This design was run with modified .lib files in place of the original ASAP7 PDK's. Gate delays, capacitances and power were changed (see the excerpt below), so these are not the results of the original ASAP7. The PDK's .lef, .gds and wire RC files are unchanged.

[src/rtl/jtpang_bank_pkg.sv]
// rtl/jtpang_bank_pkg.sv - shared types and constants for the four-bank read responder
package jtpang_bank_pkg;

   localparam int NBANK  = 4;
   localparam int DEF_AW = 22;
   localparam int DEF_DW = 16;

   typedef enum logic [1:0] {
      IDLE,
      ISSUE,
      DRAIN
   } state_t;

   // Tag carried alongside each outstanding memory read until its word is delivered
   typedef struct packed {
      logic vld;
      logic first;
      logic last;
   } flight_t;

   function automatic int flight_w(input int mem_lat);
      return mem_lat + 1;
   endfunction

endpackage

[src/rtl/jtpang_bank_resp_if.sv]
// rtl/jtpang_bank_resp_if.sv - four-bank SDRAM read request/response bundle
interface jtpang_bank_resp_if
   import jtpang_bank_pkg::*;
#(
   parameter int AW = DEF_AW,
   parameter int DW = DEF_DW
);

   logic [AW-1:0]    ba0_addr;
   logic [AW-1:0]    ba1_addr;
   logic [AW-1:0]    ba2_addr;
   logic [AW-1:0]    ba3_addr;
   logic [NBANK-1:0] ba_rd;
   logic [NBANK-1:0] ba_ack;
   logic [NBANK-1:0] ba_dst;
   logic [NBANK-1:0] ba_dok;
   logic [NBANK-1:0] ba_rdy;
   logic [DW-1:0]    data_read;

   modport master (
      output ba0_addr, ba1_addr, ba2_addr, ba3_addr, ba_rd,
      input  ba_ack, ba_dst, ba_dok, ba_rdy, data_read
   );

   modport slave (
      input  ba0_addr, ba1_addr, ba2_addr, ba3_addr, ba_rd,
      output ba_ack, ba_dst, ba_dok, ba_rdy, data_read
   );

endinterface

[src/rtl/jtpang_bank_rr.sv]
// rtl/jtpang_bank_rr.sv - four-input round-robin arbiter holding the last-grant pointer
module jtpang_bank_rr
   import jtpang_bank_pkg::*;
(
   input  logic             clk,
   input  logic             rst,
   input  logic [NBANK-1:0] req,
   input  logic             update,
   output logic [NBANK-1:0] grant,
   output logic [1:0]       idx
);

   logic [1:0] last;
   logic [1:0] cand;
   logic       found;

   // Search starts one past the last winner, so a pointer of 3 favours bank 0
   always_comb begin
      grant = '0;
      idx   = '0;
      found = 1'b0;
      cand  = '0;
      for (int i = 1; i <= NBANK; i++) begin
         cand = last + 2'(i);
         if (!found && req[cand]) begin
            found       = 1'b1;
            grant[cand] = 1'b1;
            idx         = cand;
         end
      end
   end

   always_ff @(posedge clk) begin
      if (rst)
         last <= 2'd3;
      else if (update && found)
         last <= idx;
   end

endmodule

[src/rtl/jtpang_bank_resp.sv]
// rtl/jtpang_bank_resp.sv - read-only four-bank SDRAM responder over a pipelined memory port
// Optional protocol checker on err is built with JTPANG_BANK_CHECK_EN.
module jtpang_bank_resp
   import jtpang_bank_pkg::*;
#(
   parameter int AW      = DEF_AW,
   parameter int DW      = DEF_DW,
   parameter int BURST   = 2,
   parameter int MEM_LAT = 2
)(
   input  logic          clk,
   input  logic          rst,
   jtpang_bank_resp_if.slave bank,
   output logic [AW-1:0] mem_addr,
   output logic          mem_rd,
   input  logic [DW-1:0] mem_dout,
   output logic          busy,
   output logic          err
);

   localparam int         FW     = flight_w(MEM_LAT);
   localparam logic [1:0] LAST_K = 2'(BURST - 1);

   state_t             state, state_nx;
   logic [1:0]         cnt;
   logic [NBANK-1:0]   bank_oh;
   logic [NBANK-1:0]   ack_q;
   logic [AW-1:0]      addr_q;
   logic [AW-1:0]      addr_sel;
   logic [DW-1:0]      data_q;
   flight_t [FW-1:0]   flight;
   flight_t            head;
   flight_t            issue_tag;
   logic [NBANK-1:0]   rr_grant;
   logic [1:0]         rr_idx;
   logic               grant_go;

   jtpang_bank_rr u_rr (
      .clk    (clk),
      .rst    (rst),
      .req    (bank.ba_rd),
      .update (grant_go),
      .grant  (rr_grant),
      .idx    (rr_idx)
   );

   always_comb begin
      addr_sel = bank.ba0_addr;
      case (rr_idx)
         2'd1:    addr_sel = bank.ba1_addr;
         2'd2:    addr_sel = bank.ba2_addr;
         2'd3:    addr_sel = bank.ba3_addr;
         default: addr_sel = bank.ba0_addr;
      endcase
   end

   assign head = flight[MEM_LAT];

   always_comb begin
      state_nx = state;
      grant_go = 1'b0;
      case (state)
         IDLE: begin
            if (|bank.ba_rd) begin
               grant_go = 1'b1;
               state_nx = ISSUE;
            end
         end
         ISSUE: begin
            if (cnt == LAST_K)
               state_nx = DRAIN;
         end
         DRAIN: begin
            if (head.vld && head.last)
               state_nx = IDLE;
         end
         default: state_nx = IDLE;
      endcase
   end

   always_ff @(posedge clk) begin
      if (rst)
         state <= IDLE;
      else
         state <= state_nx;
   end

   always_comb begin
      issue_tag       = '0;
      issue_tag.vld   = (state == ISSUE);
      issue_tag.first = (cnt == 2'd0);
      issue_tag.last  = (cnt == LAST_K);
   end

   // Tags shift one slot per cycle; slot MEM_LAT-1 lines up with mem_dout
   always_ff @(posedge clk) begin
      if (rst) begin
         ack_q   <= '0;
         bank_oh <= '0;
         addr_q  <= '0;
         cnt     <= '0;
         flight  <= '0;
         data_q  <= '0;
      end else begin
         ack_q <= grant_go ? rr_grant : '0;
         if (grant_go) begin
            bank_oh <= rr_grant;
            addr_q  <= addr_sel;
            cnt     <= '0;
         end else if (state == ISSUE) begin
            addr_q <= addr_q + AW'(1);
            cnt    <= cnt + 2'd1;
         end
         flight <= {flight[FW-2:0], issue_tag};
         if (flight[MEM_LAT-1].vld)
            data_q <= mem_dout;
      end
   end

   assign mem_rd         = (state == ISSUE);
   assign mem_addr       = addr_q;
   assign busy           = (state != IDLE);
   assign bank.ba_ack    = ack_q;
   assign bank.ba_dok    = head.vld ? bank_oh : '0;
   assign bank.ba_dst    = (head.vld && head.first) ? bank_oh : '0;
   assign bank.ba_rdy    = (head.vld && head.last) ? bank_oh : '0;
   assign bank.data_read = data_q;

`ifdef JTPANG_BANK_CHECK_EN
   logic [NBANK-1:0] rd_prev;
   logic [NBANK-1:0] acked;
   logic [NBANK-1:0] fell;
   logic [NBANK-1:0] moved;
   logic [AW-1:0]    addr_cur  [NBANK];
   logic [AW-1:0]    addr_prev [NBANK];
   logic             err_q;

   assign addr_cur[0] = bank.ba0_addr;
   assign addr_cur[1] = bank.ba1_addr;
   assign addr_cur[2] = bank.ba2_addr;
   assign addr_cur[3] = bank.ba3_addr;

   // A request is pending from its rise until its ack pulse
   always_comb begin
      fell  = '0;
      moved = '0;
      for (int i = 0; i < NBANK; i++) begin
         fell[i]  = rd_prev[i] && !bank.ba_rd[i] && !acked[i] && !ack_q[i];
         moved[i] = rd_prev[i] && bank.ba_rd[i] && !acked[i] && !ack_q[i]
                    && (addr_cur[i] != addr_prev[i]);
      end
   end

   always_ff @(posedge clk) begin
      if (rst) begin
         rd_prev <= '0;
         acked   <= '0;
         err_q   <= 1'b0;
         for (int i = 0; i < NBANK; i++)
            addr_prev[i] <= '0;
      end else begin
         rd_prev <= bank.ba_rd;
         acked   <= (acked | ack_q) & bank.ba_rd;
         for (int i = 0; i < NBANK; i++)
            addr_prev[i] <= addr_cur[i];
         if (|(fell | moved))
            err_q <= 1'b1;
      end
   end

   assign err = err_q;
`else
   assign err = 1'b0;
`endif

endmodule
[src/flat_wrapper.sv]
// flat-port wrapper written by rule: the top's interface ports become plain ports
module jtpang_bank_resp_flat import jtpang_bank_pkg::*;
#(
   parameter int AW      = DEF_AW,
   parameter int DW      = DEF_DW,
   parameter int BURST   = 2,
   parameter int MEM_LAT = 2
)
  (clk, rst, mem_addr, mem_rd, mem_dout, busy, err, bank_ba0_addr, bank_ba1_addr, bank_ba2_addr, bank_ba3_addr, bank_ba_rd, bank_ba_ack, bank_ba_dst, bank_ba_dok, bank_ba_rdy, bank_data_read);
  jtpang_bank_resp_if #(.AW(AW), .DW(DW)) bank_i ();
  input  logic clk;
  input  logic rst;
  output logic [AW-1:0] mem_addr;
  output logic mem_rd;
  input  logic [DW-1:0] mem_dout;
  output logic busy;
  output logic err;
  input wire logic [$bits(bank_i.ba0_addr)-1:0] bank_ba0_addr;
  input wire logic [$bits(bank_i.ba1_addr)-1:0] bank_ba1_addr;
  input wire logic [$bits(bank_i.ba2_addr)-1:0] bank_ba2_addr;
  input wire logic [$bits(bank_i.ba3_addr)-1:0] bank_ba3_addr;
  input wire logic [$bits(bank_i.ba_rd)-1:0] bank_ba_rd;
  output wire logic [$bits(bank_i.ba_ack)-1:0] bank_ba_ack;
  output wire logic [$bits(bank_i.ba_dst)-1:0] bank_ba_dst;
  output wire logic [$bits(bank_i.ba_dok)-1:0] bank_ba_dok;
  output wire logic [$bits(bank_i.ba_rdy)-1:0] bank_ba_rdy;
  output wire logic [$bits(bank_i.data_read)-1:0] bank_data_read;
  assign bank_i.ba0_addr = bank_ba0_addr;
  assign bank_i.ba1_addr = bank_ba1_addr;
  assign bank_i.ba2_addr = bank_ba2_addr;
  assign bank_i.ba3_addr = bank_ba3_addr;
  assign bank_i.ba_rd = bank_ba_rd;
  assign bank_ba_ack = bank_i.ba_ack;
  assign bank_ba_dst = bank_i.ba_dst;
  assign bank_ba_dok = bank_i.ba_dok;
  assign bank_ba_rdy = bank_i.ba_rdy;
  assign bank_data_read = bank_i.data_read;
  jtpang_bank_resp #(.AW(AW), .DW(DW), .BURST(BURST), .MEM_LAT(MEM_LAT)) u_core (.clk(clk), .rst(rst), .bank(bank_i), .mem_addr(mem_addr), .mem_rd(mem_rd), .mem_dout(mem_dout), .busy(busy), .err(err));
endmodule
[config.mk]
export PLATFORM = asap7
export DESIGN_NAME = jtpang_bank_resp_flat
export DESIGN_NICKNAME = d
export VERILOG_FILES = /design/src/rtl/jtpang_bank_pkg.sv /design/src/rtl/jtpang_bank_resp_if.sv /design/src/rtl/jtpang_bank_rr.sv /design/src/rtl/jtpang_bank_resp.sv /design/src/flat_wrapper.sv
export SDC_FILE = /design/constraint.sdc
export NUM_CORES = 1
export LEC_CHECK = 0
export BC_NLDM_LIB_FILES = /design/modified/asap7sc7p5t_AO_RVT_FF_nldm_211120.lib /design/modified/asap7sc7p5t_INVBUF_RVT_FF_nldm_220122.lib /design/modified/asap7sc7p5t_OA_RVT_FF_nldm_211120.lib /design/modified/asap7sc7p5t_SIMPLE_RVT_FF_nldm_211120.lib /design/modified/asap7sc7p5t_SEQ_RVT_FF_nldm_220123.lib
export BUFFER_PORTS_ARGS = -buffer_cell BUFx2_ASAP7_75t_R
export CORE_MARGIN = 2
export CORE_UTILIZATION = 50
export CORNER = BC
export CTS_CLUSTER_DIAMETER = 15
export CTS_CLUSTER_SIZE = 20
export DETAILED_ROUTE_END_ITERATION = 8
export PLACE_DENSITY_LB_ADDON = 0.3
export SKIP_LAST_GASP = 1
export SLEW_MARGIN = 20
export SYNTH_ARGS = -nofsm -noshare
export SYNTH_HDL_FRONTEND = slang
export SYNTH_SLANG_ARGS = --single-unit
[constraint.sdc]
# times in ps, capacitances in fF
create_clock -name clk -period 291 [get_ports clk]
set_input_delay 58.2 -clock clk [delete_from_list [all_inputs] [get_ports clk]]
set_output_delay 58.2 -clock clk [all_outputs]
set_load 1 [all_outputs]
[asap7_excerpts/config.mk]
# Some lines of asap7/config.mk
# The design's config.mk overrides what is set with ?=.
export DONT_USE_CELLS          = *x1p*_ASAP7* *xp*_ASAP7*
export DONT_USE_CELLS          += SDF* ICG*
export PLACE_DENSITY ?= 0.60
export MIN_ROUTING_LAYER       ?= M2
export MIN_CLK_ROUTING_LAYER   ?= M4
export MAX_ROUTING_LAYER       ?= M7
[asap7_excerpts/tech.lef]
# Some lines of asap7/lef/asap7_tech_1x_201209.lef
LAYER M1
  TYPE ROUTING ;
  DIRECTION VERTICAL ;
  PITCH 0.036 ;
  WIDTH 0.018 ;
END M1
LAYER M2
  TYPE ROUTING ;
  DIRECTION HORIZONTAL ;
  WIDTH 0.018 ;
  PITCH 0.045 0.036 ;
END M2
LAYER M3
  TYPE ROUTING ;
  DIRECTION VERTICAL ;
  PITCH 0.036 ;
  WIDTH 0.018 ;
END M3
LAYER M4
  TYPE ROUTING ;
  DIRECTION HORIZONTAL ;
  PITCH 0.048 ;
  WIDTH 0.024 ;
END M4
LAYER M5
  TYPE ROUTING ;
  DIRECTION VERTICAL ;
  PITCH 0.048 ;
  WIDTH 0.024 ;
END M5
LAYER M6
  TYPE ROUTING ;
  DIRECTION HORIZONTAL ;
  PITCH 0.064 ;
  WIDTH 0.032 ;
END M6
LAYER M7
  TYPE ROUTING ;
  DIRECTION VERTICAL ;
  PITCH 0.064 ;
  WIDTH 0.032 ;
  TYPE ROUTING ;
  DIRECTION VERTICAL ;
END M7
# Some lines of asap7/lef/asap7sc7p5t_28_R_1x_220121a.lef
SITE asap7sc7p5t
  CLASS CORE ;
  SIZE 0.054 BY 0.270 ;
END asap7sc7p5t
[asap7_excerpts/setRC.tcl]
# Some lines of asap7/setRC.tcl
# Resistance in kohm and capacitance in fF, per um of wire. Final timing uses extracted values instead.
set_layer_rc -layer M2 -resistance 4.62311E-02 -capacitance 1.84542E-01
set_layer_rc -layer M3 -resistance 3.63251E-02 -capacitance 1.53955E-01
set_layer_rc -layer M4 -resistance 2.03083E-02 -capacitance 1.89434E-01
set_layer_rc -layer M5 -resistance 1.93005E-02 -capacitance 1.71593E-01
set_layer_rc -layer M6 -resistance 1.18619E-02 -capacitance 1.76146E-01
set_layer_rc -layer M7 -resistance 1.25311E-02 -capacitance 1.47030E-01
set_wire_rc -signal -resistance 3.23151E-02 -capacitance 1.73323E-01
set_wire_rc -clock -resistance 5.13971E-02 -capacitance 1.44549E-01
[asap7_excerpts/modified/cells.lib]
/* Modified .lib (not the original ASAP7 values) */
/* An excerpt, not the whole library; the values are the modified ones that the flow read. Cells:
   for some kinds of gate, the type with the most total area after synthesis of the first run. It
   also covers part of the worst setup path after synthesis of the first run. Some of that path's
   arcs have their delay table, with only the index points near the path's slews and loads. Where
   several tables fit an arc's edges, the slowest sets its delay; tables that set no delay on this
   path are left out. The other tables are samples, cut to their first index points. All files have
   the units and conditions of the first. Other cells, attributes and tables are omitted. */
/* /design/modified/asap7sc7p5t_AO_RVT_FF_nldm_211120.lib (modified) */
library (asap7sc7p5t_AO_RVT_FF_nldm_211120) {
  delay_model : table_lookup;
  capacitive_load_unit (1,ff);
  leakage_power_unit : "1pW";
  time_unit : "1ps";
  voltage_unit : "1V";
  input_threshold_pct_fall : 50;
  input_threshold_pct_rise : 50;
  nom_voltage : 0.77;
  output_threshold_pct_fall : 50;
  output_threshold_pct_rise : 50;
  slew_lower_threshold_pct_fall : 10;
  slew_lower_threshold_pct_rise : 10;
  slew_upper_threshold_pct_fall : 90;
  slew_upper_threshold_pct_rise : 90;
  lu_table_template (delay_template_7x7_x1) {
    variable_1 : input_net_transition;
    variable_2 : total_output_net_capacitance;
  }
  power_lut_template (power_template_7x7_x1) {
    variable_1 : input_transition_time;
    variable_2 : total_output_net_capacitance;
  }
  cell (AO21x1_ASAP7_75t_R) {
    area : 0.08748;
    pin (Y) {
      direction : output;
      function : "(A1 * A2) + (B)";
      max_capacitance : 46.08;
      timing () {
        related_pin : "A1";
        timing_sense : positive_unate;
        timing_type : combinational;
        cell_fall (delay_template_7x7_x1) {
          index_1 ("5, 10, 20");
          index_2 ("0.72, 1.44");
          values ( \
            "16.5382, 19.0717", \
            "18.2695, 20.8015", \
            "21.606, 24.1587" \
          );
        }
      }
    }
    pin (A1) {
      direction : input;
      capacitance : 0.73781;
    }
    pin (A2) {
      direction : input;
      capacitance : 0.754666;
    }
    pin (B) {
      direction : input;
      capacitance : 0.755011;
    }
  }
  cell (AO221x1_ASAP7_75t_R) {
    area : 0.1458;
    leakage_power () {
      value : 62.8836;
    }
    pin (Y) {
      direction : output;
      function : "(A1 * A2) + (B1 * B2) + (C)";
      max_capacitance : 46.08;
      internal_power () {
        related_pin : "C";
        when : "(!A1 * !A2 * !B1 * !B2)";
        rise_power (power_template_7x7_x1) {
          index_1 ("5, 10, 20");
          index_2 ("0.72, 1.44, 2.88");
          values ( \
            "0.110247, 0.114663, 0.11957", \
            "0.107013, 0.111222, 0.115083", \
            "0.103645, 0.105525, 0.109551" \
          );
        }
      }
    }
    pin (A1) {
      direction : input;
      capacitance : 0.624034;
    }
    pin (A2) {
      direction : input;
      capacitance : 0.583352;
    }
    pin (B1) {
      direction : input;
      capacitance : 0.678818;
    }
    pin (B2) {
      direction : input;
      capacitance : 0.639727;
    }
    pin (C) {
      direction : input;
      capacitance : 0.63595;
    }
  }
}
/* /design/modified/asap7sc7p5t_INVBUF_RVT_FF_nldm_220122.lib (modified) */
library (asap7sc7p5t_INVBUF_RVT_FF_nldm_211120) {
  lu_table_template (delay_template_7x7_x1) {
    variable_1 : input_net_transition;
    variable_2 : total_output_net_capacitance;
  }
  cell (BUFx2_ASAP7_75t_R) {
    area : 0.0729;
    leakage_power () {
      value : 117.421;
    }
    pin (Y) {
      direction : output;
      function : "A";
      max_capacitance : 92.16;
    }
    pin (A) {
      direction : input;
      capacitance : 0.628976;
    }
  }
  cell (BUFx6f_ASAP7_75t_R) {
    area : 0.1458;
    pin (Y) {
      direction : output;
      function : "A";
      max_capacitance : 184.32;
      timing () {
        related_pin : "A";
        timing_sense : positive_unate;
        timing_type : combinational;
        cell_rise (delay_template_7x7_x1) {
          index_1 ("5, 10");
          index_2 ("5.76, 11.52");
          values ( \
            "13.2646, 16.2903", \
            "14.8787, 17.878" \
          );
        }
      }
    }
    pin (A) {
      direction : input;
      capacitance : 1.45314;
    }
  }
  cell (INVx1_ASAP7_75t_R) {
    area : 0.04374;
    leakage_power () {
      value : 44.6842;
    }
    pin (Y) {
      direction : output;
      function : "!A";
      max_capacitance : 46.08;
      timing () {
        related_pin : "A";
        timing_sense : negative_unate;
        timing_type : combinational;
        cell_fall (delay_template_7x7_x1) {
          index_1 ("5, 10, 20");
          index_2 ("1.44, 2.88, 5.76");
          values ( \
            "5.61334, 8.56183, 14.4313", \
            "6.9843, 10.0053, 15.8176", \
            "8.94098, 12.6358, 18.6993" \
          );
        }
      }
    }
    pin (A) {
      direction : input;
      capacitance : 0.772599;
    }
  }
}
/* /design/modified/asap7sc7p5t_OA_RVT_FF_nldm_211120.lib (modified) */
library (asap7sc7p5t_OA_RVT_FF_nldm_211120) {
  lu_table_template (delay_template_7x7_x1) {
    variable_1 : input_net_transition;
    variable_2 : total_output_net_capacitance;
  }
  power_lut_template (power_template_7x7_x1) {
    variable_1 : input_transition_time;
    variable_2 : total_output_net_capacitance;
  }
  cell (OA211x2_ASAP7_75t_R) {
    area : 0.11664;
    leakage_power () {
      value : 181.285;
    }
    pin (Y) {
      direction : output;
      function : "(A1 * B * C) + (A2 * B * C)";
      max_capacitance : 92.16;
      timing () {
        related_pin : "B";
        timing_sense : positive_unate;
        timing_type : combinational;
        when : "(A1 * A2 * C)";
        cell_fall (delay_template_7x7_x1) {
          index_1 ("5, 10");
          index_2 ("1.44, 2.88");
          values ( \
            "32.2193, 35.8467", \
            "34.2147, 37.8379" \
          );
        }
      }
      internal_power () {
        related_pin : "C";
        when : "(!A1 * A2 * B)";
        rise_power (power_template_7x7_x1) {
          index_1 ("5, 10, 20");
          index_2 ("1.44, 2.88");
          values ( \
            "0.229777, 0.235784", \
            "0.227647, 0.23345", \
            "0.225002, 0.229905" \
          );
        }
      }
    }
    pin (A1) {
      direction : input;
      capacitance : 0.497873;
    }
    pin (A2) {
      direction : input;
      capacitance : 0.524785;
    }
    pin (B) {
      direction : input;
      capacitance : 0.402056;
    }
    pin (C) {
      direction : input;
      capacitance : 0.41148;
    }
  }
}
/* /design/modified/asap7sc7p5t_SIMPLE_RVT_FF_nldm_211120.lib (modified) */
library (asap7sc7p5t_SIMPLE_RVT_FF_nldm_250407) {
  lu_table_template (delay_template_7x7) {
    variable_1 : input_net_transition;
    variable_2 : total_output_net_capacitance;
  }
  cell (AND2x2_ASAP7_75t_R) {
    area : 0.08748;
    cell_leakage_power : 72.1977;
    leakage_power () {
      value : 72.1977;
    }
    pin (Y) {
      direction : output;
      function : "(A * B)";
      max_capacitance : 92.16;
      timing () {
        related_pin : "A";
        timing_sense : positive_unate;
        timing_type : combinational;
        cell_rise (delay_template_7x7) {
          index_1 ("5, 10, 20");
          index_2 ("1.44, 2.88");
          values ( \
            "19.6441, 23.0078", \
            "20.9553, 24.3158", \
            "23.2954, 26.6736" \
          );
        }
      }
    }
    pin (A) {
      direction : input;
      capacitance : 0.542906;
    }
    pin (B) {
      direction : input;
      capacitance : 0.553931;
    }
  }
  cell (NAND2x1_ASAP7_75t_R) {
    area : 0.08748;
    cell_leakage_power : 79.5949;
    leakage_power () {
      value : 79.5949;
    }
    pin (Y) {
      direction : output;
      function : "(!A) + (!B)";
      max_capacitance : 46.08;
      timing () {
        related_pin : "A";
        timing_sense : negative_unate;
        timing_type : combinational;
        cell_rise (delay_template_7x7) {
          index_1 ("5, 10, 20");
          index_2 ("0.72, 1.44, 2.88");
          values ( \
            "11.6324, 14.6358, 20.474", \
            "14.091, 17.1123, 22.9902", \
            "18.4414, 22.0363, 28.146" \
          );
        }
      }
    }
    pin (A) {
      direction : input;
      capacitance : 1.13293;
    }
    pin (B) {
      direction : input;
      capacitance : 1.13458;
    }
  }
  cell (NOR2x1_ASAP7_75t_R) {
    area : 0.08748;
    cell_leakage_power : 71.103;
    leakage_power () {
      value : 71.103;
    }
    pin (Y) {
      direction : output;
      function : "(!A * !B)";
      max_capacitance : 46.08;
      timing () {
        related_pin : "A";
        timing_sense : negative_unate;
        timing_type : combinational;
        cell_rise (delay_template_7x7) {
          index_1 ("5, 10, 20");
          index_2 ("0.72, 1.44, 2.88");
          values ( \
            "7.61952, 9.74092, 13.8901", \
            "8.98815, 11.1773, 15.3472", \
            "10.7514, 13.3614, 17.9949" \
          );
        }
      }
    }
    pin (A) {
      direction : input;
      capacitance : 1.13302;
    }
    pin (B) {
      direction : input;
      capacitance : 1.14836;
    }
  }
  cell (OR3x1_ASAP7_75t_R) {
    area : 0.08748;
    cell_leakage_power : 96.8329;
    leakage_power () {
      value : 96.8329;
    }
    pin (Y) {
      direction : output;
      function : "(A) + (B) + (C)";
      max_capacitance : 46.08;
      timing () {
        related_pin : "A";
        timing_sense : positive_unate;
        timing_type : combinational;
        cell_rise (delay_template_7x7) {
          index_1 ("5, 10, 20");
          index_2 ("0.72, 1.44, 2.88");
          values ( \
            "9.88567, 11.9454, 15.8061", \
            "11.2783, 13.3406, 17.2088", \
            "13.1805, 15.2725, 19.1936" \
          );
        }
      }
    }
    pin (A) {
      direction : input;
      capacitance : 0.875951;
    }
    pin (B) {
      direction : input;
      capacitance : 0.821671;
    }
    pin (C) {
      direction : input;
      capacitance : 0.865999;
    }
  }
  cell (TIELOx1_ASAP7_75t_R) {
    area : 0.04374;
    cell_leakage_power : 1.52608;
    leakage_power () {
      value : 1.52608;
    }
    pin (L) {
      direction : output;
      function : "0";
    }
  }
  cell (XNOR2x2_ASAP7_75t_R) {
    area : 0.16038;
    cell_leakage_power : 202.218;
    leakage_power () {
      value : 202.218;
    }
    pin (Y) {
      direction : output;
      function : "(A * B) + (!A * !B)";
      max_capacitance : 92.16;
      timing () {
        related_pin : "A";
        timing_sense : non_unate;
        timing_type : combinational;
        cell_rise (delay_template_7x7) {
          index_1 ("5, 10");
          index_2 ("1.44, 2.88");
          values ( \
            "26.3338, 29.2134", \
            "27.8012, 30.6876" \
          );
        }
      }
    }
    pin (A) {
      direction : input;
      capacitance : 1.30951;
    }
    pin (B) {
      direction : input;
      capacitance : 1.22735;
    }
  }
}
/* /design/modified/asap7sc7p5t_SEQ_RVT_FF_nldm_220123.lib (modified) */
library (asap7sc7p5t_SEQ_RVT_FF_nldm_220123) {
  lu_table_template (delay_template_7x7) {
    variable_1 : input_net_transition;
    variable_2 : total_output_net_capacitance;
  }
  power_lut_template (passive_power_template_7x1) {
    variable_1 : input_transition_time;
  }
  cell (DFFHQNx1_ASAP7_75t_R) {
    area : 0.2916;
    leakage_power () {
      value : 209.47;
    }
    pin (QN) {
      direction : output;
      function : "IQN";
      max_capacitance : 46.08;
      timing () {
        related_pin : "CLK";
        timing_sense : non_unate;
        timing_type : rising_edge;
        cell_rise (delay_template_7x7) {
          index_1 ("5, 10, 20");
          index_2 ("0.72, 1.44");
          values ( \
            "28.3541, 31.1524", \
            "29.6754, 32.4402", \
            "31.829, 34.629" \
          );
        }
      }
    }
    pin (CLK) {
      direction : input;
      capacitance : 0.52723;
      internal_power () {
        when : "(!D * !QN)";
        fall_power (passive_power_template_7x1) {
          index_1 ("5, 10");
          values ( \
            "0.372268, 0.369263" \
          );
        }
      }
    }
    pin (D) {
      direction : input;
      capacitance : 0.627563;
    }
    ff (IQN,IQNN) {
      clocked_on : "CLK";
      next_state : "!D";
    }
  }
}
The following results are with the modified .lib, not the original.
# Word-level counts from Yosys, hierarchy flattened
# Index checks and enable logic that the tools add are counted.
# W data, S select, Z words.
# word_totals
reg_bits,61
inputBits,110
output_inout_bits,57
wordCells,103
# classes
addsub,5
magnitude_cmp,8
n_eq_ne,9
n_mux,40
bitwise,4
reduce_logical,21
# op_table
operator,n
$pmux W22 S3,1
$mux W22,2
$mux W4,7
$add A22 B1 Y22 const B,1
$mux W1,14
$mux W2,7
$lt A2 B3 Y1 const B,4
$or A4 B4 Y4,3
$logic_and A1 B1 Y1,10
$bmux W1 S2,4
$demux W1 S2,4
$ge A2 B1 Y1 const B,4
$eq A2 B1 Y1 const B,3
$eq A2 B2 Y1 const B,3
$ne A2 B1 Y1 const B,3
$pmux W2 S3,1
$add A2 B1 Y2 const B,2
$add A2 B2 Y2 const B,2
$logic_not A2 Y1,2
$reduce_bool A2 Y1,2
$reduce_or A2 Y1,2
$reduce_or A4 Y1,1
$logic_not A1 Y1,3
$reduce_and A3 Y1,1
$not A1 Y1,1

# Longest topological paths before layout
# Gate-level depths: netlist of the first run.
# logic_depth
depth_word,16
ltp_mapped,8
ltp_nobuf,7

# By module
# A second synthesis of the first run with hierarchy kept.
# hier_totals
cells_unflattened,515
hier_area_um2,57.941
# modules_own_cells
module,n_inst,cells_per_inst,area_each_um2,seq_area_each_um2
jtpang_bank_resp,1,474,53.392,17.204
jtpang_bank_rr,1,41,4.549,0.583

# Least setup slack after synthesis of the first run
# Ideal clock, no wire load.
# synth_path
path_type,input to register
start,in bank_ba_rd[3]
end,reg u_core.addr_q[13] (netlist: u_core.mem_addr[13])
setup_ps,9.5
arrival_ps,240.4
t_required_ps,281.5
path_slack_ps,41.2
cell_stages,8
path_cell_list,BUFx6f INVx1 AO21x1 AO32x1 BUFx3 AO221x1 AO221x1 OA211x2
# synth_via
elab_chain_cells,15
# synth_rtl
item,line_no,source
start: declaration,flat_wrapper.sv:22,input wire logic [$bits(bank_i.ba_rd)-1:0] bank_ba_rd;
$bmux W1 S2,jtpang_bank_rr.sv:25,if (!found && req[cand]) begin
$mux W1 (not written as such),jtpang_bank_rr.sv:25,
$mux W1,jtpang_bank_rr.sv:25,
$logic_not A1 Y1,jtpang_bank_rr.sv:25,
$logic_and A1 B1 Y1,jtpang_bank_rr.sv:25,
$mux W1,jtpang_bank_rr.sv:25,
$logic_not A1 Y1,jtpang_bank_rr.sv:25,
$logic_and A1 B1 Y1,jtpang_bank_rr.sv:25,
$mux W1,jtpang_bank_rr.sv:25,
$logic_not A1 Y1,jtpang_bank_rr.sv:25,
$logic_and A1 B1 Y1,jtpang_bank_rr.sv:25,
$mux W2,jtpang_bank_rr.sv:25,
$eq A2 B2 Y1 / $eq A2 B1 Y1 (equally long branches),jtpang_bank_resp.sv:49,case (rr_idx)
$pmux W22 S3,jtpang_bank_resp.sv:49,
$mux W22,jtpang_bank_resp.sv:106,if (grant_go) begin
end signal: assignment,jtpang_bank_resp.sv:108,addr_q <= addr_sel;
end signal: assignment,jtpang_bank_resp.sv:111,addr_q <= addr_q + AW'(1);
end: declaration,jtpang_bank_resp.sv:28,logic [AW-1:0] addr_q;
# Several ways; a longest one is shown, not always the timed one. The select of a mux whose other input is x is not followed.
# A chain may end at the register's enable or synchronous reset.

# Worst setup path in the final report of the first run
# layout_path
start,reg u_core.state[0]
end,out mem_rd
# layout_via
elab_chain_cells,1
# layout_rtl
item,line_no,source
start: declaration,jtpang_bank_resp.sv:24,"state_t state, state_nx;"
start signal: assignment,jtpang_bank_resp.sv:85,state <= state_nx;
$eq A2 B1 Y1,jtpang_bank_resp.sv:120,assign mem_rd = (state == ISSUE);
end: declaration,flat_wrapper.sv:14,output logic mem_rd;
# Every way passes these cells.

# Cells and area after synthesis of the first run, for the excerpt's cell types
# synth_cells_by_type
lib_cell,n,area_um2
DFFHQNx1,61,17.788
AO221x1,25,3.645
OA211x2,29,3.383
AO21x1,34,2.974
INVx1,66,2.887
NAND2x1,23,2.012
BUFx2,26,1.895
OR3x1,20,1.750
AND2x2,14,1.225
NOR2x1,13,1.137
XNOR2x2,3,0.481
BUFx6f,2,0.292
TIELOx1,1,0.044
types not in the excerpt (20),96,11.125
total,413,50.636

# Worst setup path after synthesis of the first run, arc by arc
# Ideal clock, no wire load.
# synth_launch
path_type,input to register
input_arrival_ps,58.2
# synth_arcs
lib_cell,pins,edges,input_slew_ps,fanout,load_cap_fF,arc_delay_ps
BUFx6f,A->Y,rise->rise,0.0,8,7.71,12.7
INVx1,A->Y,rise->fall,11.4,6,3.70,12.0
AO21x1,A1->Y,fall->fall,17.7,1,0.61,20.5
AO32x1,A3->Y,fall->fall,8.0,4,2.74,33.3
BUFx3,A->Y,fall->fall,21.1,10,6.93,23.1
AO221x1,B1->Y,fall->fall,15.3,1,0.64,24.8
AO221x1,C->Y,fall->fall,9.8,1,0.40,24.2
OA211x2,B->Y,fall->fall,8.4,1,0.63,31.5
# synth_capture
arrival_ps,240.4
t_required_ps,281.5
path_slack_ps,41.2

The following results are with the modified .lib, not the original.
==> results.md, run 1 <==
* Status: finished clean
* WP data required at 233 ps
* Hold buffer count at cts at 0
* Total GRT Usage at 0.08609
* Peak VDD IR at 3.485 mV
* Wire length on M2 at 515 um
* Sequential fraction of the synthesis area at 0.3513
* Slowest cell on crit path: DFFHQNx1
* Core box area at 97.10 um^2
* Count leader, synth: INVx1
* Antenna cells at 0
* DP HPWL at approximately 1200 um
* Vias per cell at 7.187
* Area Overhead vs Synth at 27.67%
* Synthesis Warnings at 1
* Detailed Routing Iterations Pass 1 at 4
* Worst Path Arrival at roughly 220 ps
* Post-Synthesis Net Count at about 520
* Startpoint type of the worst setup path: register
* Register area at 17.79 um^2
* Die ar. at between 150 and 200 um^2
* Final Max Slew Viols at 0
* CP Cell Sequence: INVx1 > NAND2x1 > BUFx6f > INVx1 > BUFx2
* Worst hold path class: register to register
* Area occupied by multi-input gates at between 20 and 30 um^2
* M4 routed WL at roughly 280 um
* Synthesized instance count at around 410
* Syn Area/Cell at 0.1226 um^2
* CTS tree: done
* CTS max path bufs at 2
* Total Wirelength at 1456 um
* Leak at approximately 47 nW
* Row cnt at 36
* Final #Nets at 678
* Sinks on Clock Net at between 60 and 70
* Synth area leader: DFFHQNx1
* Yosys cell types at 33
* Crit-path most repeated cell: INVx1
* Pwr Density at 10,430 mW/mm^2
* Final GP Congestion at ~0.58
* Hold path endpoint: u_core.flight[4]
* RSZ-0062 raised after global routing: no
* Max_slew headroom at 0.4884
* Via Count at between 4,000 and 5,000
* Top Family by Delay on Critical Path: buffers and inverters
* Final hold vios at 0
* Setup tns final at 0 ps
* CP peak stage delay at ~43 ps
* Htree depth at 3
* Worst Reg-to-Reg Cells at 6
* # port buffers at ~170
* Number of global-route vias before repair at ~4,300
* Largest net degree at the start of global routing at 34
* R2r setup slk at 47 ps
* Total Power at around 0.67 mW
* Clock latency on the worst-skew pair at about 46 ps
* Crit path from: u_core.state[0]
* Initial DRC count at about 190
* FMAX at about 3700 MHz
* Commonest register cell after synthesis: DFFHQNx1
* Final setup fails at 0
* Crit path time final at around 270 ps
* Async SR Flop Fraction at 0
* Fin Clk Skew at 4.116 ps
* Die height at ~14 um
* WP buf/inv at 4
* #FFs+latches synth at between 60 and 70
* First-pass GRT wire length at around 2200 um
* Top routing layer used: M5
* Fin crit share at 0.9394
* Hold WS at a little under 30 ps
* # DRC at 0
* Mapped Area at roughly 51 um^2
* Synth cell count leaders: INVx1, DFFHQNx1, AO21x1, OA211x2, BUFx2
* Antenna Nets Post-Route at 0
* Worst-Margin Slew at ~160 ps
* WL/cell at approximately 2.3 um
* Synth top area cells: DFFHQNx1, AO221x1, OA211x2, AO21x1, INVx1
* End-of-flow core utilization at 0.6658
* Total congestion overflow at 0
* Critical path class: register to primary output
* Critical R2R Launch: u_core.mem_addr[4]
* Routed length on M3 at roughly 580 um
* Fillers at approximately 540
* Share of cells above drive strength 1 at 0.4641
* Top-area cell type share of the netlist area at 0.3513
* Max Cap Viol at 0
* Initial Util at 0.5215
* Min-delay src: u_core.flight[1]
* Worst-path maximum fanout at 21
* RR Endpoint: u_core.mem_addr[15]
* Clk slew on worst S/H paths at ~22 ps
* CTS root buffer: BUFx2
* CP endpoint kind: primary output
* Hold Path Stages at 1
* Postcts setup bufs at 0
* DIE WIDTH at between 10 and 15 um
* Cts bufs inserted at 9
* # resized after CTS at 0
* I/O pins at ~170
* Placed Cells at between 600 and 700
* Fin cells at about 640
-- area by class of cell --
type / instances / area share
Multi-Input combinational cell: 252 / 0.4222
Tap cell: 72 / 0.03248
Tie cell: 1 / 0.0006766
Inverter: 67 / 0.04556
Clock buffer: 12 / 0.01669
Sequential cell: 61 / 0.2751
Clock inverter: 2 / 0.001804
Timing Repair Buffer: 176 / 0.2055
-- cell families (layout without fill, tap and decap cells) --
family,count (synthesis),after routing,synth area share
AOI/OAI and AO/OA,147,147,0.3432
and+or+nand+nor,101,101,0.1828
buffers and inverters,99,257,0.1088
DFF,61,61,0.3513
xor gates and xnor gates,4,4,0.01296
other,1,1,0.0008638
-- worst register-to-register path: stages (launching register included) --
cell and delay (ps):
DFFHQNx1 45, OR5x1 41, OR3x2 38, OR3x1 32, OR4x1 36, XNOR2x1 23, OA211x2 29
-- worst max-delay path by stage --
stage	slack [ps]	cells after the start	endpoint
global placement	17	7	u_core.mem_addr[17]
detailed placement	13	7	u_core.mem_addr[17]
finish	18	5	mem_rd
floorplan	41	8	u_core.mem_addr[13]
global route	7	5	mem_rd
CTS	19	5	mem_rd
-- sequential cells by signal, indices dropped and copies added, names as in the netlist --
signal / flops
u_core.cnt: 2
u_core.bank_oh: 4
u_core.bank.ba_ack: 4
u_core.state: 2
u_core.flight: 9
u_core.u_rr.last: 2
u_core.mem_addr: 22
u_core.bank.data_read: 16
-- power by group --
group	switching [mW]	total, mW	leakage, nW	internal, mW
logic	0.138	0.274	32.2	0.135
registers	0.0474	0.233	13.7	0.185
clock network	0.109	0.168	1.09	0.0586
total	0.295	0.674	46.9	0.379
-- cells in the final DEF, fill, tap and decap left out --
| cell | count |
|---|---|
| NOR2x2 | 1 |
| AO22x1 | 3 |
| NAND2x2 | 1 |
| INVx1 | 66 |
| XNOR2x2 | 3 |
| OA21x2 | 11 |
| AO32x1 | 11 |
| AO222x2 | 9 |
| INVx2 | 3 |
| OR4x1 | 6 |
| AND2x2 | 14 |
| OR2x2 | 5 |
| AO221x1 | 25 |
| NAND2x1 | 23 |
| AOI21x1 | 8 |
| XNOR2x1 | 1 |
| AND3x1 | 8 |
| BUFx2 | 175 |
| DFFHQNx1 | 61 |
| AOI211x1 | 1 |
| AND4x1 | 4 |
| OAI21x1 | 15 |
| BUFx8 | 2 |
| OR3x1 | 20 |
| BUFx3 | 6 |
| TIELOx1 | 1 |
| AO21x1 | 34 |
| OA211x2 | 29 |
| AOI22x1 | 1 |
| OR5x1 | 5 |
| BUFx6f | 5 |
| OR3x2 | 1 |
| NOR2x1 | 13 |
-- routing by layer --
metal / global-route usage / vias to the layer above
M5: 0.03812 / 0
M2: 0.1837 / 2309
M1: - / 1793
M7: 0 / -
M6: 0 / 0
M3: 0.1423 / 444
M4: 0.06509 / 75
-- through the flow --
step                instance area [um^2]  setup slack, ps
finish                             64.65            17.63
detailed placement                 63.45            13.32
CTS                                64.65            19.26
global placement                   63.45            16.60
floorplan                          50.64            41.18
global route                       64.65            7.074
(Power assumes the default switching activity.)
==> run 2, diff against run 1 <==
Settings changed: CTS_BUF_LIST set to BUFx4_ASAP7_75t_R.
The following results are with the modified .lib, not the original.
==> results.md, run 2 (same netlist as run 1, synthesis figures left out) <==
* Max reg flops at 22 (unchanged)
* WP buf/inv at 4 (unchanged)
* First-pass GRT wire length at 2211 um (was 2210 um)
* Worst-Margin Slew at 164.0 ps (was 163.7 ps)
* Final hold vios at 0 (unchanged)
* M4 routed WL at 277 um (was 281 um)
* WP data required at 233 ps (about the same)
* DP HPWL at 1207 um (unchanged)
* Total congestion overflow at 0 (unchanged)
* Peak VDD IR at 3.423 mV (was 3.485 mV)
* Leak at 47.01 nW (was 46.94 nW)
* Worst Path Arrival at 214 ps (was 215 ps)
* Worst hold path class: register to register (unchanged)
* Final setup fails at 0 (unchanged)
* Vias per cell at 7.171 (was 7.187)
* Top Family by Delay on Critical Path: buffers and inverters (unchanged)
* Share of cells above drive strength 1 at 0.4606 (was 0.4641)
* Critical path class: register to primary output (unchanged)
* CP Cell Sequence: INVx1 > NAND2x1 > BUFx6f > INVx1 > BUFx2 (unchanged)
* Final GP Congestion at 0.5832 (unchanged)
* Postcts setup bufs at 0 (unchanged)
* Max Cap Viol at 0 (unchanged)
* Die ar. at 197.8 um^2 (unchanged)
* CP endpoint kind: primary output (unchanged)
* CTS tree: done (unchanged)
* Die height at 14.06 um (unchanged)
* Setup tns final at 0 ps (unchanged)
* Fin Clk Skew at 2.720 ps (was 4.116 ps)
* Detailed Routing Iterations Pass 1 at 4 (unchanged)
* Initial DRC count at 234 (was 192)
* Hold buffer count at cts at 0 (unchanged)
* Max_slew headroom at 0.4874 (was 0.4884)
* CTS max path bufs at 2 (unchanged)
* CTS root buffer: BUFx4 (was BUFx2)
* Final Max Slew Viols at 0 (unchanged)
* Sinks on Clock Net at 61 (unchanged)
* M4 GRT Util at 0.06449 (was 0.06509)
* Routed length on M3 at 571 um (was 575 um)
* Cts bufs inserted at 9 (unchanged)
* CP peak stage delay at 42 ps (was 43 ps)
* Pwr Density at 10,510 mW/mm^2 (was 10,430 mW/mm^2)
* # resized after CTS at 0 (unchanged)
* Total Wirelength at 1459 um (was 1456 um)
* Most frequent cells in the layout: BUFx2, INVx1, DFFHQNx1, AO21x1, OA211x2 (unchanged)
* Fin crit share at 0.9355 (was 0.9394)
* RSZ-0062 raised after global routing: no (unchanged)
* Antenna Nets Post-Route at 0 (unchanged)
* M3 GRT Util at 0.1421 (was 0.1423)
* Number of global-route vias before repair at 4,304 (was 4,301)
* Initial Util at 0.5215 (unchanged)
* Clk slew on worst S/H paths at 14 ps (was 22 ps)
* Wire length on M2 at 523 um (was 515 um)
* Clock latency on the worst-skew pair at 47 ps (was 46 ps)
* Antenna cells at 0 (unchanged)
* # DRC at 0 (unchanged)
* Final #Nets at 678 (unchanged)
* Top Usage Layer GRT: M2 (unchanged)
* Largest net degree at the start of global routing at 34 (unchanged)
* Worst-path maximum fanout at 21 (unchanged)
* Total Power at 0.6796 mW (was 0.6741 mW)
* GR Layer Usage M2 at 0.1841 (was 0.1837)
* # port buffers at 165 (unchanged)
* Htree depth at 3 (unchanged)
* Startpoint type of the worst setup path: register (unchanged)
* DIE WIDTH at 14.06 um (unchanged)
* Crit path time final at 272.2 ps (was 273.4 ps)
* Status: finished clean (unchanged)
* Commonest non-fill, non-tap cell in the layout: BUFx2 (unchanged)
* Via Count at 4,611 (was 4,621)
* WL/cell at 2.269 um (was 2.264 um)
* Slowest cell on crit path: DFFHQNx1 (unchanged)
* I/O pins at 167 (unchanged)
* Area Overhead vs Synth at 27.73% (was 27.67%)
* FMAX at 3673 MHz (was 3658 MHz)
* Crit-path most repeated cell: INVx1 (unchanged)
* Total GRT Usage at 0.08634 (was 0.08609)
* Row cnt at 36 (unchanged)
* Core box area at 97.10 um^2 (unchanged)
==> run 2: cell types whose count changed in the layout (fill, tap and decap cells not counted) <==
cell / before / now
INVx1: 66 / 68
BUFx8: 2 / 0
BUFx2: 175 / 165
BUFx4: 0 / 10
==> run 2: routing by layer <==
layer / vias up / part of all wire
M7: - / 0
M6: 0 / 0
M5: 0 / 0.060
M4: 82 / 0.19
M3: 435 / 0.39
M2: 2301 / 0.36
M1: 1793 / -
==> run 2: worst paths after layout <==
path	slack [ps]	startpoint	cells past startpoint	end
worst min-delay path	29	u_core.flight[1]	1	u_core.flight[4]
worst max-delay path	19	u_core.state[0]	5	mem_rd
worst max register to register	47	u_core.mem_addr[6]	6	u_core.mem_addr[15]
worst min register to register	29	u_core.flight[1]	1	u_core.flight[4]
==> run 2: cell type report <==
type                       instances  area (um^2)
clock buffer                      10        1.021
clock inverter                     4       0.2041
fill                             532        32.43
inverter                          67        2.945
multi-input combinational        252        27.29
sequential                        61        17.79
tap                               72        2.100
tie                                1      0.04374
timing repair buffer             176        13.28
==> run 2: stage by stage <==
step / hold WS [ps] / util / cell area, um^2 / cells / worst slack [ps]
2_1_floorplan: 29.66 / - / 50.64 / 413 / 41.18
3_3_place_gp: 29.88 / 0.6535 / 63.45 / 629 / 16.60
3_5_place_dp: 30.01 / 0.6535 / 63.45 / 629 / 13.32
4_1_cts: 29.61 / 0.6661 / 64.68 / 643 / 20.12
5_1_grt: 30.44 / 0.6661 / 64.68 / 643 / 8.479
6_report: 29.46 / 0.6661 / 64.68 / 643 / 18.76
==> run 2: worst reg2reg max path, stage delays in order, from the launching register on <==
cell,delay (ps)
DFFHQNx1,43
OR5x1,43
OR3x2,37
OR3x1,31
OR4x1,36
XNOR2x1,23
OA211x2,29
==> run 2: power by group <==
part,switching [mW],internal [mW],leakage (nW),total [mW]
registers,0.0474,0.186,13.7,0.234
logic,0.138,0.135,32.2,0.274
clock network,0.108,0.0640,1.16,0.172
total,0.294,0.386,47.0,0.680
==> run 3, diff against run 2 <==
Settings changed: SYNTH_HIERARCHICAL set to 1, SYNTH_MINIMUM_KEEP_SIZE set to 0.
The following results are with the modified .lib, not the original.
==> results.md, run 3 <==
* Min-delay src: u_core/flight[3] (was u_core.flight[1])
* Fin Clk Skew at 2.979 ps (was 2.720 ps)
* Antenna cells at 0 (unchanged)
* End-of-flow core utilization at 0.6537 (was 0.6661)
* CP Cell Sequence: INVx1 > NAND2x2 > INVx1 > BUFx2 (was INVx1 > NAND2x1 > BUFx6f > INVx1 > BUFx2)
* Synthesized instance count at 515 (was 413)
* Synth area leader: DFFHQNx1 (unchanged)
* Post-Synthesis Net Count at 625 (was 523)
* Async SR Flop Fraction at 0 (unchanged)
* Crit path time final at 270.5 ps (was 272.2 ps)
* Max reg flops at 22 (unchanged)
* Area of placed instances at 72.19 um^2 (was 63.45 um^2)
* Finished layout cell area at 73.60 um^2 (was 64.68 um^2)
* DIE WIDTH at 14.76 um (was 14.06 um)
* Commonest non-fill, non-tap cell in the layout: BUFx2 (unchanged)
* Worst Path Arrival at 212 ps (was 214 ps)
* Slowest cell on crit path: DFFHQNx1 (unchanged)
* Hold path endpoint: u_core/flight[6] (was u_core.flight[4])
* Commonest register cell after synthesis: DFFHQNx1 (unchanged)
* Critical path class: register to primary output (unchanged)
* Worst hold path class: register to register (unchanged)
* Top-area cell type share of the netlist area at 0.3070 (was 0.3513)
* Fin crit share at 0.9297 (was 0.9355)
* Worst Reg-to-Reg Cells at 9 (was 6)
* Leak at 58.95 nW (was 47.01 nW)
* CTS root buffer: BUFx4 (unchanged)
* Area Overhead vs Synth at 27.03% (was 27.73%)
* DP HPWL at 1248 um (was 1207 um)
* Largest net degree at the start of global routing at 34 (unchanged)
* Total Wirelength at 1500 um (was 1459 um)
* Fillers at 593 (was 532)
* RR Endpoint: u_core/mem_addr[0] (was u_core.mem_addr[15])
* Pwr Density at 10,720 mW/mm^2 (was 10,510 mW/mm^2)
* Die ar. at 218.0 um^2 (was 197.8 um^2)
* Synth cell count leaders: INVx1, DFFHQNx1, OA211x2, NAND2x1, AO21x1 (was INVx1, DFFHQNx1, AO21x1, OA211x2, BUFx2)
* Mapped Area at 57.94 um^2 (was 50.64 um^2)
* Startpoint type of the worst setup path: register (unchanged)
* Total GRT Usage at 0.08185 (was 0.08634)
* # port buffers at 165 (unchanged)
* M4 routed WL at 280 um (was 277 um)
* Final hold vios at 0 (unchanged)
* Sinks on Clock Net at 61 (unchanged)
* # DRC at 0 (unchanged)
* I/O pins at 167 (unchanged)
* WP data required at 233 ps (about the same)
* Status: finished clean (unchanged)
* Max_slew headroom at 0.4825 (was 0.4874)
* Worst-Margin Slew at 165.6 ps (was 164.0 ps)
* Antenna Nets Post-Route at 0 (unchanged)
* Synthesis Warnings at 34 (was 1)
* CP endpoint kind: primary output (unchanged)
* Wire length on M2 at 560 um (was 523 um)
* Max Cap Viol at 0 (unchanged)
* First-pass GRT wire length at 2325 um (was 2211 um)
* FMAX at 3696 MHz (was 3673 MHz)
* WL/cell at 1.961 um (was 2.269 um)
* Share of cells above drive strength 1 at 0.4847 (was 0.4606)
* Yosys cell types at 41 (was 33)
* Fin cells at 765 (was 643)
* Syn Area/Cell at 0.1125 um^2 (was 0.1226 um^2)
* Synth top area cells: DFFHQNx1, OA211x2, INVx1, NAND2x1, AO21x1 (was DFFHQNx1, AO221x1, OA211x2, AO21x1, INVx1)
* Final GP Congestion at 0.5743 (was 0.5832)
* CTS max path bufs at 2 (unchanged)
* Hold Path Stages at 1 (unchanged)
* Core box area at 112.6 um^2 (was 97.10 um^2)
* Die height at 14.76 um (was 14.06 um)
* Final #Nets at 792 (was 678)
* Initial Util at 0.5146 (was 0.5215)
* Hold buffer count at cts at 0 (unchanged)
* Via Count at 4,984 (was 4,611)
* Crit-path most repeated cell: INVx1 (unchanged)
* Peak VDD IR at 4.905 mV (was 3.423 mV)
* Sequential fraction of the synthesis area at 0.3070 (was 0.3513)
* # resized after CTS at 0 (unchanged)
* Most frequent cells in the layout: BUFx2, INVx1, DFFHQNx1, OA211x2, NAND2x1 (was BUFx2, INVx1, DFFHQNx1, AO21x1, OA211x2)
* RSZ-0062 raised after global routing: no (unchanged)
* Initial DRC count at 106 (was 234)
* Detailed Routing Iterations Pass 1 at 4 (unchanged)
* CP peak stage delay at 54 ps (was 42 ps)
* CTS tree: done (unchanged)
* Worst-path maximum fanout at 15 (was 21)
* Clk slew on worst S/H paths at 17 ps (was 14 ps)
* #FFs+latches synth at 61 (unchanged)
* Routed length on M3 at 589 um (was 571 um)
* Number of global-route vias before repair at 4,645 (was 4,304)
* Row cnt at 39 (was 36)
* Final Max Slew Viols at 0 (unchanged)
* Critical R2R Launch: u_core/u_rr/last[1] (was u_core.mem_addr[6])
* R2r setup slk at 22 ps (was 47 ps)
* Postcts setup bufs at 0 (unchanged)
* Vias per cell at 6.515 (was 7.171)
* Count leader, synth: INVx1 (unchanged)
* Clock latency on the worst-skew pair at 48 ps (was 47 ps)
* Cts bufs inserted at 9 (unchanged)
* Hold WS at 27.50 ps (was 29.46 ps)
* Htree depth at 3 (unchanged)
* Placed Cells at 749 (was 629)
* Total congestion overflow at 0 (unchanged)
* Final setup fails at 0 (unchanged)
run 3: worst max-delay path by stage:
stage,start,endpoint,cells past startpoint
after detailed placement,bank_ba_rd[1],u_core/mem_addr[16],10
after floorplan,bank_ba_rd[3],u_core/mem_addr[0],10
after global routing,u_core/state[0],mem_rd,4
final,u_core/state[0],mem_rd,4
after global placement,bank_ba_rd[1],u_core/mem_addr[16],10
after CTS,u_core/state[0],mem_rd,4
run 3: cell families (layout without fill, tap and decap cells):
logic type                Yosys count  in the layout  synth area share
AOI/OAI and AO/OA                 146            146            0.2803
xor gates and xnor gates            8              8           0.02240
buffers and inverters             137            309            0.1296
DFF                                61             61            0.3070
other                               1              1         0.0007549
and+or+nand+nor                   162            162            0.2599
run 3: worst max-delay path: cells and delay by family (launching register included):
family / cells / cell delay [ps]
buffers and inverters: 3 / 91
DFF: 1 / 54
and+or+nand+nor: 1 / 17
run 3: final cells by class:
type,count,area (um^2),area share
tie,1,0.04374,0.0005943
clock inverter,7,0.4957,0.006735
sequential,61,17.79,0.2417
timing repair buffer,194,15.15,0.2058
tap,78,2.274,0.03090
clock buffer,9,0.9185,0.01248
multi-input combinational,316,32.60,0.4429
inverter,99,4.330,0.05884
run 3: power breakdown:
part | total, mW | switching, mW | internal [mW]
sequential | 0.231 | 0.0457 | 0.186
clock | 0.192 | 0.128 | 0.0634
combinational | 0.366 | 0.181 | 0.184
total | 0.789 | 0.356 | 0.433
run 3: metrics by stage:
step / setup slack [ps] / power (mW) / TNS (ps)
3_5_place_dp: -7.897 / 0.6035 / -47.76
5_1_grt: 12.87 / 0.8220 / 0
4_1_cts: 19.22 / 0.7925 / 0
2_1_floorplan: -0.4424 / 0.5058 / -0.4424
3_3_place_gp: -6.004 / 0.5988 / -18.14
6_report: 20.45 / 0.7889 / 0
run 3: metal layers:
layer	share of wire	global-route usage	vias up
M5	0.047	0.02768	0
M2	0.37	0.1730	2472
M7	0	0	-
M6	0	0	0
M1	-	-	2063
M4	0.19	0.06670	58
M3	0.39	0.1392	391
